===== src/rtl/bit_deserializer.sv =====
// Serial-to-parallel receiver: start bit (0), DATA_W data bits LSB first, stop bit (1),
// sampled on en strobes, with a single-entry valid/ready output register.
module bit_deserializer #(
  parameter int DATA_W = 8
) (
  input  logic              clk,
  input  logic              reset,
  input  logic              en,
  input  logic              d,
  input  logic              ready,
  output logic [DATA_W-1:0] data,
  output logic              valid,
  output logic              frame_err,
  output logic              overrun,
  output logic [1:0]        dbg_state
);

  // Output handshake: a word transfers on any rising edge where valid=1 and ready=1;
  // data is held stable while valid=1, and ready has no effect while valid=0.

  typedef enum logic [1:0] {
    IDLE = 2'd0,
    DATA = 2'd1,
    STOP = 2'd2
  } state_t;

  localparam int CNT_W = $clog2(DATA_W + 1);

  state_t             state;
  state_t             state_nx;
  logic [CNT_W-1:0]   bit_cnt;
  logic [DATA_W-1:0]  shreg;
  logic               last_bit;
  logic               stop_good;
  logic               stop_bad;

  assign dbg_state = state;

  always_ff @(posedge clk or posedge reset) begin
    if (reset) state <= IDLE;
    else       state <= state_nx;
  end

  always_comb begin
    state_nx  = state;
    last_bit  = (bit_cnt == CNT_W'(DATA_W - 1));
    stop_good = 1'b0;
    stop_bad  = 1'b0;
    if (en) begin
      case (state)
        IDLE:    if (!d) state_nx = DATA;
        DATA:    if (last_bit) state_nx = STOP;
        STOP: begin
          state_nx  = IDLE;
          stop_good = d;
          stop_bad  = !d;
        end
        default: state_nx = IDLE;
      endcase
    end
  end

  always_ff @(posedge clk or posedge reset) begin
    if (reset) begin
      bit_cnt   <= '0;
      shreg     <= '0;
      data      <= '0;
      valid     <= 1'b0;
      frame_err <= 1'b0;
      overrun   <= 1'b0;
    end else begin
      frame_err <= stop_bad;
      if (en && state == IDLE && !d) begin
        bit_cnt <= '0;
      end else if (en && state == DATA) begin
        bit_cnt <= bit_cnt + 1'b1;
        shreg   <= {d, shreg[DATA_W-1:1]};
      end
      // A completed word may replace the pending one only when it is consumed on this same edge.
      if (stop_good && (!valid || ready)) begin
        data  <= shreg;
        valid <= 1'b1;
      end else begin
        if (stop_good)      overrun <= 1'b1;
        if (valid && ready) valid   <= 1'b0;
      end
    end
  end

endmodule


===== config.mk =====
export PLATFORM = ihp-sg13g2
export DESIGN_NAME = bit_deserializer
export DESIGN_NICKNAME = d
export VERILOG_FILES = /design/src/rtl/bit_deserializer.sv
export SDC_FILE = /design/constraint.sdc
export NUM_CORES = 1
export LEC_CHECK = 0
export BUFFER_PORTS_ARGS = -buffer_cell sg13g2_buf_1
export CAP_MARGIN = 40
export CORE_UTILIZATION = 27
export DETAILED_ROUTE_END_ITERATION = 7
export MAX_ROUTING_LAYER = Metal4
export REMOVE_ABC_BUFFERS = 1
export SLEW_MARGIN = 40
export SYNTH_ARGS = -nofsm -noshare
export SYNTH_HDL_FRONTEND = slang
export SYNTH_SLANG_ARGS = --single-unit

===== constraint.sdc =====
create_clock -name clk -period 1.3 [get_ports clk]
set_clock_uncertainty 0.1 [all_clocks]
set_input_delay 0.13 -clock clk [delete_from_list [all_inputs] [get_ports clk]]
set_output_delay 0.13 -clock clk [all_outputs]
set_load 0.05 [all_outputs]

Word-level counts from Yosys, hierarchy flattened
Cells that the tools add are included.
{"block": "word_totals", "regBits": 25, "latchBits": 0, "ramBits": 0, "mem_bits_ro": 0, "wordCells": 40, "n_memories": 0}
{"block": "classes", "addsub": 1, "mul": 0, "div_mod_pow": 0, "order_cmp": 0, "eq_ne": 5, "n_shift": 0, "n_mux": 11, "n_bitwise": 2, "reduce_logical": 14}
{"op": "$mux W4", "n": 2}
{"op": "$mux W1", "n": 6}
{"op": "$logic_and A1 B1 Y1", "n": 5}
{"op": "$add A4 B1 Y4 const B", "n": 1}
{"op": "$eq A4 B3 Y1 const B", "n": 1}
{"op": "$mux W2", "n": 2}
{"op": "$ne A2 B2 Y1 const B", "n": 2}
{"op": "$pmux W2 S2", "n": 1}
{"op": "$reduce_and A2 Y1", "n": 2}
{"op": "$reduce_bool A2 Y1", "n": 2}
{"op": "$reduce_and A3 Y1", "n": 1}
{"op": "$eq A2 B1 Y1 const B", "n": 1}
{"op": "$eq A2 B2 Y1 const B", "n": 1}
{"op": "$logic_not A1 Y1", "n": 2}
{"op": "$logic_not A2 Y1", "n": 1}
{"op": "$not A1 Y1", "n": 2}
{"op": "$logic_or A1 B1 Y1", "n": 1}

Longest topological paths before layout
Gate-level depths: netlist of the first run.
{"block": "logic_depth", "depth_word": 6, "ltp_mapped": 5, "ltp_nobuf": 3}

Least setup slack after synthesis of the first run
OpenSTA, ideal clock, no wires.
{"block": "synth_path", "path_type": "register -> register", "startpoint": "register state[1] (netlist: dbg_state[1])", "endpoint": "register data[0]", "t_arrival_ns": 0.944, "slack_ns": 0.132, "stages_incl_launch_ff": 4, "path_buffers": 0, "period_less_slack_ns": 1.168, "path_cell_list": "dfrbpq_1 -> nand2_1 -> nor3_2 -> mux2_1"}
{"block": "synth_via", "elab_chain_len": 4}
{"element": "start: declaration", "line": "29", "rtl": "state_t state;"}
{"element": "start signal: assignment", "line": "41", "rtl": "else state <= state_nx;"}
{"element": "$eq A2 B2 Y1", "line": "50", "rtl": "case (state)"}
{"element": "$mux W1", "line": "50"}
{"element": "$mux W1", "line": "49", "rtl": "if (en) begin"}
{"element": "$logic_and A1 B1 Y1", "line": "80", "rtl": "if (stop_good && (!valid || ready)) begin"}
{"element": "end signal: assignment", "line": "81", "rtl": "data <= shreg;"}
{"element": "end: declaration", "line": "11", "rtl": "output logic [DATA_W-1:0] data,"}
No other way between the ends.
A chain may end at the register's enable or synchronous reset.

Worst setup path after layout of the first run
{"block": "layout_path", "startpoint": "register state[0] (netlist: dbg_state[0])", "endpoint": "register data[2]"}
The elaborated chain is that of the path after synthesis.

==> results.tsv, run 1 <==
metric	value	unit
Yosys cell types	21	
post-CTS sizing	0	
Worst-Margin Slew	227	ps
reg-to-reg setup timing slack	220	ps
Post-CTS Hold Buffers	0	
io pins	18	
setup TNS	0	ps
Inst Count DP	98	
Reg-to-Reg End	data[2]	
Post-CTS Setup Bufs	0	
Via Count	601	
die span in y	118	um
Final period util	82.9	%
max-fanout violation count	0	
post-synth top area share	65.9	%
TritonCTS Buffers	5	
Worst Hold Class	input port to flip-flop	
Mean Syn Cell Area	24.1	um2
clock latency on the worst-skew pair	190	ps
R2R depth	4	
critical-path cell list	nand2b_2 -> nor3_2 -> buf_1 -> mux2_1	
wire length per cell	23.6	um
Die Area	13900	um2
crit path max-delay cell type	dfrbpq_1	
core area	6550	um2
total of max-cap violations	0	
critical path's largest stage delay	210	ps
CTS tree	done	
Pwr Total	2.31	mW
vias in the first global route	682	
GRT Util Overall	3.75	%
hold slack	22.6	ps
number of antenna-violating nets in the routed design	0	
most common cell in the netlist	dfrbpq_1	
status	complete, no violations	
Die X	118	um
CTS sink cnt	25	
gr ovfl total	0	
final non-filler cell total	106	
largest net degree at the start of global routing	9	
final wirelength	2500	um
DRT Pass-1 Iters	3	
synth-to-layout area growth	13.0	%
cell accounting for the most synthesized area	dfrbpq_1	
top cells by count, synth	dfrbpq_1, mux2_1, o21ai_1	
global-route wire length before repair	4060	um
sequential area share after synthesis	65.9	%
RSZ-0062 raised after global routing	no	
WS Path Type	flip-flop to flip-flop	
Place WS	209	ps
PnR worst setup slack	222	ps
Std-Cell Rows	21	
VDD IR max	5430	uV
number of vias per cell	5.67	
initial antenna violation count	0	
Worst EP arrival	1050	ps
gpl congestion	0.533	
crit path time final	1080	ps
CTS root buf	buf_4	
n_taps	0	
synthesized cell area	1860	um2
crit end category	flip-flop	
Worst slew margin	91.0	%
crit path launch type	flip-flop	
initial core utilization	28.3	%
Synthesis Warnings	1	
DP Wirelength	2030	um
start of the worst register-to-register path	dbg_state[0]	
# nets final	110	
clk buf depth	2	
Min-Delay Startpoint	d	
setup violators final	0	
hold depth	2	
diode count	0	
pwr/cell area	1100	nW/um2
drt initial violations	34	
Clock transition at path regs	50	ps
WP data required	1270	ps
Fin. Hold Viols	0	
Hold Crit Endpoint	frame_err	
layout cell share with drive strength beyond 1	8.49	%
FF+latch count, synth	25	
largest cells by area after synthesis	dfrbpq_1, mux2_1, o21ai_1, or3_1, a21oi_1	
Fillers	423	
leak pwr	288	nW
IO buf count	17	
Post-Syn Instances	77	
Worst Path Max Fanout	8	
max frequency	0.927	GHz
ys flop type	dfrbpq_1	
# DRC	0	
H-tree depth	2	
Max Slew Vio Count	0	
[placed cells by master, fill, tap and decap left out, drive strengths merged]
cell type,count
buf,28
nand3b,1
inv,6
nor2b,4
nor2,3
dfrbpq,25
nor3,2
nand2b,1
o21ai,5
a21oi,4
or3,3
and2,1
nand2,3
xnor2,1
or2,1
mux2,16
nand3,1
a21o,1
[per-stage QoR]
step	utilization (%)	cell area, um2
floorplan	-	1840
global placement	30.7	2010
detailed placement	30.7	2010
CTS	32.0	2100
global route	32.0	2100
finish	32.0	2100
[report_power, final]
| part | total [mW] | switching [mW] | internal [mW] |
|---|---|---|---|
| Combinational | 0.499 | 0.268 | 0.231 |
| Sequential | 1.51 | 0.118 | 1.39 |
| Clock | 0.303 | 0.154 | 0.149 |
[critical path, delay by kind of cell, from the launching register on]
kind | cells | cell delay (ps)
simple gates | 2 | 240
flops | 1 | 210
mux | 1 | 210
buf+inv | 1 | 200
[worst max path at each step]
stage	cells past startpoint	start	endpoint
after global routing	4	dbg_state[0]	data[1]
after floorplan	3	dbg_state[0]	bit_cnt[3]
after detailed placement	5	en	bit_cnt[2]
final	4	dbg_state[0]	data[2]
after CTS	4	dbg_state[0]	data[2]
after global placement	4	dbg_state[0]	data[5]
[kinds of logic after synthesis]
kind of cell,share of synthesized area (%)
AO/OA/AOI/OAI,5.08
buffers and inverters,1.76
XOR/XNOR,0.781
AND/OR/NAND/NOR,10.8
flip-flops,65.9
multiplexers,15.6
[sequential cells by signal (all words and copies together) (netlist names)]
register,cells
shreg,8
frame_err,1
dbg_state,2
valid,1
data,8
overrun,1
bit_cnt,4
[per-layer routing]
metal	share of wire [%]	routed length [um]	vias to the layer above	GRT usage [%]
Metal1	-	-	341	-
Metal2	55	1380	256	6.60
Metal3	44	1100	4	4.42
Metal4	1.0	25	0	0
Metal5	0	0	-	-
[area by class of cell]
class / instances / area (um2) / share of cell area [%]
clock buffer: 5 / 72.6 / 3.46
timing repair buffer: 23 / 169 / 8.04
sequential: 25 / 1220 / 58.3
multi-input combinational: 47 / 601 / 28.6
clock inverter: 3 / 16.3 / 0.778
inverter: 3 / 16.3 / 0.778
Power figures use the tool's default switching activity.
==> inputs of run 2 (changes only) <==
==> constraint.sdc (replaced) <==
create_clock -name clk -period 1.1 [get_ports clk]
set_clock_uncertainty 0.1 [all_clocks]
set_input_delay 0.11 -clock clk [delete_from_list [all_inputs] [get_ports clk]]
set_output_delay 0.11 -clock clk [all_outputs]
set_load 0.05 [all_outputs]
==> results.tsv, run 2 (same netlist as run 1, synthesis figures left out) <==
metric	value	unit
# nets final	111	
status	complete, no violations	
TritonCTS Buffers	5	
final wirelength	2520	um
gpl congestion	0.533	
VDD IR max	2840	uV
DP Wirelength	1970	um
critical-path cell list	nand2b_2 -> nor3_2 -> buf_4 -> mux2_1	
Via Count	600	
Fin. Hold Viols	0	
R2R depth	4	
post-CTS sizing	0	
Hold Crit Endpoint	dbg_state[1]	
total of max-cap violations	0	
Min-Delay Startpoint	en	
initial core utilization	28.3	%
leak pwr	287	nW
drt initial violations	22	
hold slack	30.7	ps
Std-Cell Rows	21	
Metal4 usage	0	%
clock latency on the worst-skew pair	200	ps
PnR worst setup slack	114	ps
Multi-input gate area	601	um2
# DRC	0	
Final period util	89.6	%
global-route Metal3 utilization	4.32	%
register area	1220	um2
most common cell after layout, fill and taps aside	dfrbpq_1	
core area	6550	um2
DRT Pass-1 Iters	3	
GRT Util Overall	3.78	%
crit path max-delay cell type	dfrbpq_1	
Worst path top cell family by delay	simple AND/OR/NAND/NOR gates	
setup violators final	0	
Clock transition at path regs	50	ps
Die X	118	um
pwr/cell area	1290	nW/um2
gr ovfl total	0	
Worst Path Max Fanout	8	
crit path launch type	flip-flop	
IO buf count	17	
Worst Hold Class	input port to flip-flop	
Metal2 GRT Util	6.84	%
Reg-to-Reg End	data[3]	
grt peak-use layer	Metal2	
crit path time final	986	ps
Area after DPL	2020	um2
number of vias per cell	5.61	
RSZ-0062 raised after global routing	no	
io pins	18	
layout cell share with drive strength beyond 1	8.41	%
reg-to-reg setup timing slack	110	ps
CTS tree	done	
max frequency	1.01	GHz
Die Area	13900	um2
Max Slew Vio Count	0	
diode count	0	
wire length per cell	23.5	um
top flop regs	data: 8 flops, shreg: 8 flops, bit_cnt: 4 flops	
vias in the first global route	634	
critical path's largest stage delay	220	ps
Post-CTS Setup Bufs	0	
n_taps	0	
Buf/Inv on CP	1	
Worst slew margin	90.9	%
crit end category	flip-flop	
Worst EP arrival	960	ps
WP data required	1080	ps
CTS sink cnt	25	
most frequent cells in the layout	dfrbpq_1, buf_1, mux2_1, inv_1, buf_4	
H-tree depth	2	
hold depth	2	
final instance area	2120	um2
synth-to-layout area growth	14.2	%
Place WS	136	ps
start of the worst register-to-register path	dbg_state[0]	
Worst-Margin Slew	228	ps
initial antenna violation count	0	
Fillers	422	
number of antenna-violating nets in the routed design	0	
CTS root buf	buf_4	
die span in y	118	um
max-fanout violation count	0	
largest net degree at the start of global routing	9	
clk buf depth	2	
global-route wire length before repair	3900	um
WS Path Type	flip-flop to flip-flop	
[run 2: cell types whose count changed in the layout (fill, tap and decap cells not counted)]
cell / before / now
buf_4: 5 / 6
buf_2: 1 / 0
dlygate4sd3_1: 0 / 1
[run 2: how the worst max path moves through the flow]
stage	slack, ps	endpoint	startpoint	depth (start not counted)
2_1_floorplan	-270	bit_cnt[3]	dbg_state[0]	3
3_3_place_gp	150	data[5]	dbg_state[0]	4
3_5_place_dp	140	data[3]	dbg_state[0]	4
4_1_cts	120	data[3]	dbg_state[0]	4
5_1_grt	70	data[3]	dbg_state[0]	4
6_report	110	data[3]	dbg_state[0]	4
[run 2: what timing repair did]
item                                    CTS  global route
hold buffers                              0             1
endpoints found under the setup margin    0             0
endpoints found under the hold margin     0             1
[run 2: area by class of cell]
| cell class | count | share of cell area (%) |
|---|---|---|
| Clock buffer | 5 | 3.42 |
| Clock inverter | 3 | 0.770 |
| Inverter | 3 | 0.770 |
| Multi-Input combinational cell | 47 | 28.3 |
| Sequential cell | 25 | 57.7 |
| Timing Repair Buffer | 24 | 8.98 |
[run 2: stage by stage]
stage	power, mW	util [%]	setup TNS [ps]	cells
after floorplan	2.24	-	-3250	75
after global placement	2.37	30.8	0	98
after detailed placement	2.39	30.8	0	98
after CTS	2.76	32.1	0	106
after global routing	2.87	32.4	0	107
final	2.73	32.4	0	107
[run 2: where the power goes]
part	internal [mW]	switching [mW]	total [mW]
Sequential	1.65	0.132	1.78
Clock	0.176	0.194	0.370
Combinational	0.272	0.311	0.583
Total	2.09	0.638	2.73
[run 2: metal layers]
layer	part of all wire (%)	routed length, um	up-vias
Metal2	58	1470	254
Metal1	-	-	342
Metal3	41	1040	4
Metal5	0	0	-
Metal4	0.28	7	0
[run 2: worst register-to-register path: stages (launching register included)]
cell,delay [ps]
dfrbpq_1,220
nand2b_2,140
nor3_2,100
buf_4,140
mux2_1,170
==> inputs of run 3 (changes only) <==
--- a/config.mk
+++ b/config.mk
@@ -10,7 +10,6 @@
 export CORE_UTILIZATION = 27
 export DETAILED_ROUTE_END_ITERATION = 7
 export MAX_ROUTING_LAYER = Metal4
-export REMOVE_ABC_BUFFERS = 1
 export SLEW_MARGIN = 40
 export SYNTH_ARGS = -nofsm -noshare
 export SYNTH_HDL_FRONTEND = slang
==> results.tsv, run 3 (same netlist as run 1, synthesis figures left out) <==
metric	value	unit
post-CTS sizing	0	
GRT Util Overall	4.23	%
setup violators final	0	
Die Area	13900	um2
Final period util	94.4	%
gr ovfl total	0	
most frequent cells in the layout	dfrbpq_1, buf_1, mux2_1, inv_1	
Post-Syn Nets	82	
vias in the first global route	658	
core area	6550	um2
RSZ-0062 raised after global routing	no	
IO buf count	17	
layout cell share with drive strength beyond 1	11.2	%
CTS tree	done	
crit path time final	1040	ps
Worst Path Max Fanout	8	
leak pwr	285	nW
status	complete, no violations	
sequential power share	64.8	%
H-tree depth	2	
clock latency on the worst-skew pair	190	ps
gpl congestion	0.533	
DRT Pass-1 Iters	4	
Max Slew Vio Count	0	
wire length per cell	25.8	um
# DRC	0	
max-fanout violation count	0	
Std-Cell Rows	21	
number of vias per cell	5.75	
largest net degree at the start of global routing	9	
final wirelength	2760	um
Worst slew margin	91.1	%
CTS sink cnt	25	
initial core utilization	28.3	%
Fin. Hold Viols	0	
Worst-Margin Slew	223	ps
Pwr Total	2.77	mW
crit end category	flip-flop	
max frequency	0.963	GHz
diode count	0	
top flop regs	data: 8 flops, shreg: 8 flops, bit_cnt: 4 flops	
CTS root buf	buf_4	
TritonCTS Buffers	5	
Worst EP arrival	1010	ps
crit path launch type	flip-flop	
io pins	18	
Via Count	615	
clk buf depth	2	
drt initial violations	26	
die span in y	118	um
number of antenna-violating nets in the routed design	0	
n_taps	0	
WS Path Type	flip-flop to flip-flop	
total of max-cap violations	0	
Pint	2.10	mW
global-route wire length before repair	4410	um
clock group share of total power	13.3	%
combinational group share of total power	21.9	%
WP data required	1070	ps
Clock transition at path regs	50	ps
most common cell after layout, fill and taps aside	dfrbpq_1	
setup TNS	0	ps
initial antenna violation count	0	
Sw Share	24.0	%
VDD IR max	4260	uV
# nets final	111	
synth-to-layout area growth	14.2	%
Worst Hold Class	input port to flip-flop	
pwr/cell area	1300	nW/um2
DP Wirelength	2100	um
Die X	118	um
total net switching power	0.663	mW
## run 3: power groups by stage
stage | Combinational, mW | Clock (mW) | Sequential [mW]
CTS | 0.611 | 0.383 | 1.80
finish | 0.606 | 0.367 | 1.79
floorplan | 0.353 | 0 | 1.91
detailed placement | 0.602 | 0 | 1.82
global route | 0.664 | 0.420 | 1.83
global placement | 0.584 | 0 | 1.80
## run 3: metrics by stage
| step | util (%) | cell area (um2) | std cells | hold slack (ps) | setup WS (ps) |
|---|---|---|---|---|---|
| 3_5_place_dp | 30.8 | 2020 | 98 | 175 | 82.8 |
| 3_3_place_gp | 30.8 | 2020 | 98 | 171 | 117 |
| 2_1_floorplan | - | 1860 | 77 | 68.7 | 18.7 |
| 6_report | 32.4 | 2120 | 107 | 39.7 | 61.5 |
| 4_1_cts | 32.4 | 2120 | 107 | 29.5 | 61.4 |
| 5_1_grt | 32.4 | 2120 | 107 | 36.7 | 7.49 |
## run 3: layout make-up
class	instances	area (um2)
fillers	433	4430
flip-flops and latches	25	1230
multi-input cells	47	601
repair buffers	24	187
clock buffers	5	72.6
clock inverters	3	16.3
inverters	3	16.3
## run 3: path summary, 6_finish.rpt
kind	from	to	slack, ps	cells past startpoint
min reg2reg	overrun	overrun	180	1
min	en	frame_err	40	3
max	dbg_state[1]	shreg[0]	60	4
min in group asynchronous	reset	overrun	120	2
max in group asynchronous	reset	shreg[1]	510	3
max reg2reg	dbg_state[1]	shreg[0]	60	4
## run 3: routing by layer
metal	vias to the layer above	track usage (%)	wire (um)
Metal5	-	-	0
Metal4	0	0	18
Metal3	5	4.22	1060
Metal2	264	8.48	1690
Metal1	346	-	-
## run 3: repair_timing
item	4_1_cts	5_1_grt
endpoints found under the hold margin	1	0
setup buffers	0	0
hold buffers	1	0
## run 3: critical path, stage by stage (launching register included)
cell and delay [ps]:
dfrbpq_2 220, nand3b_1 80, buf_1 160, buf_2 190, mux2_1 190
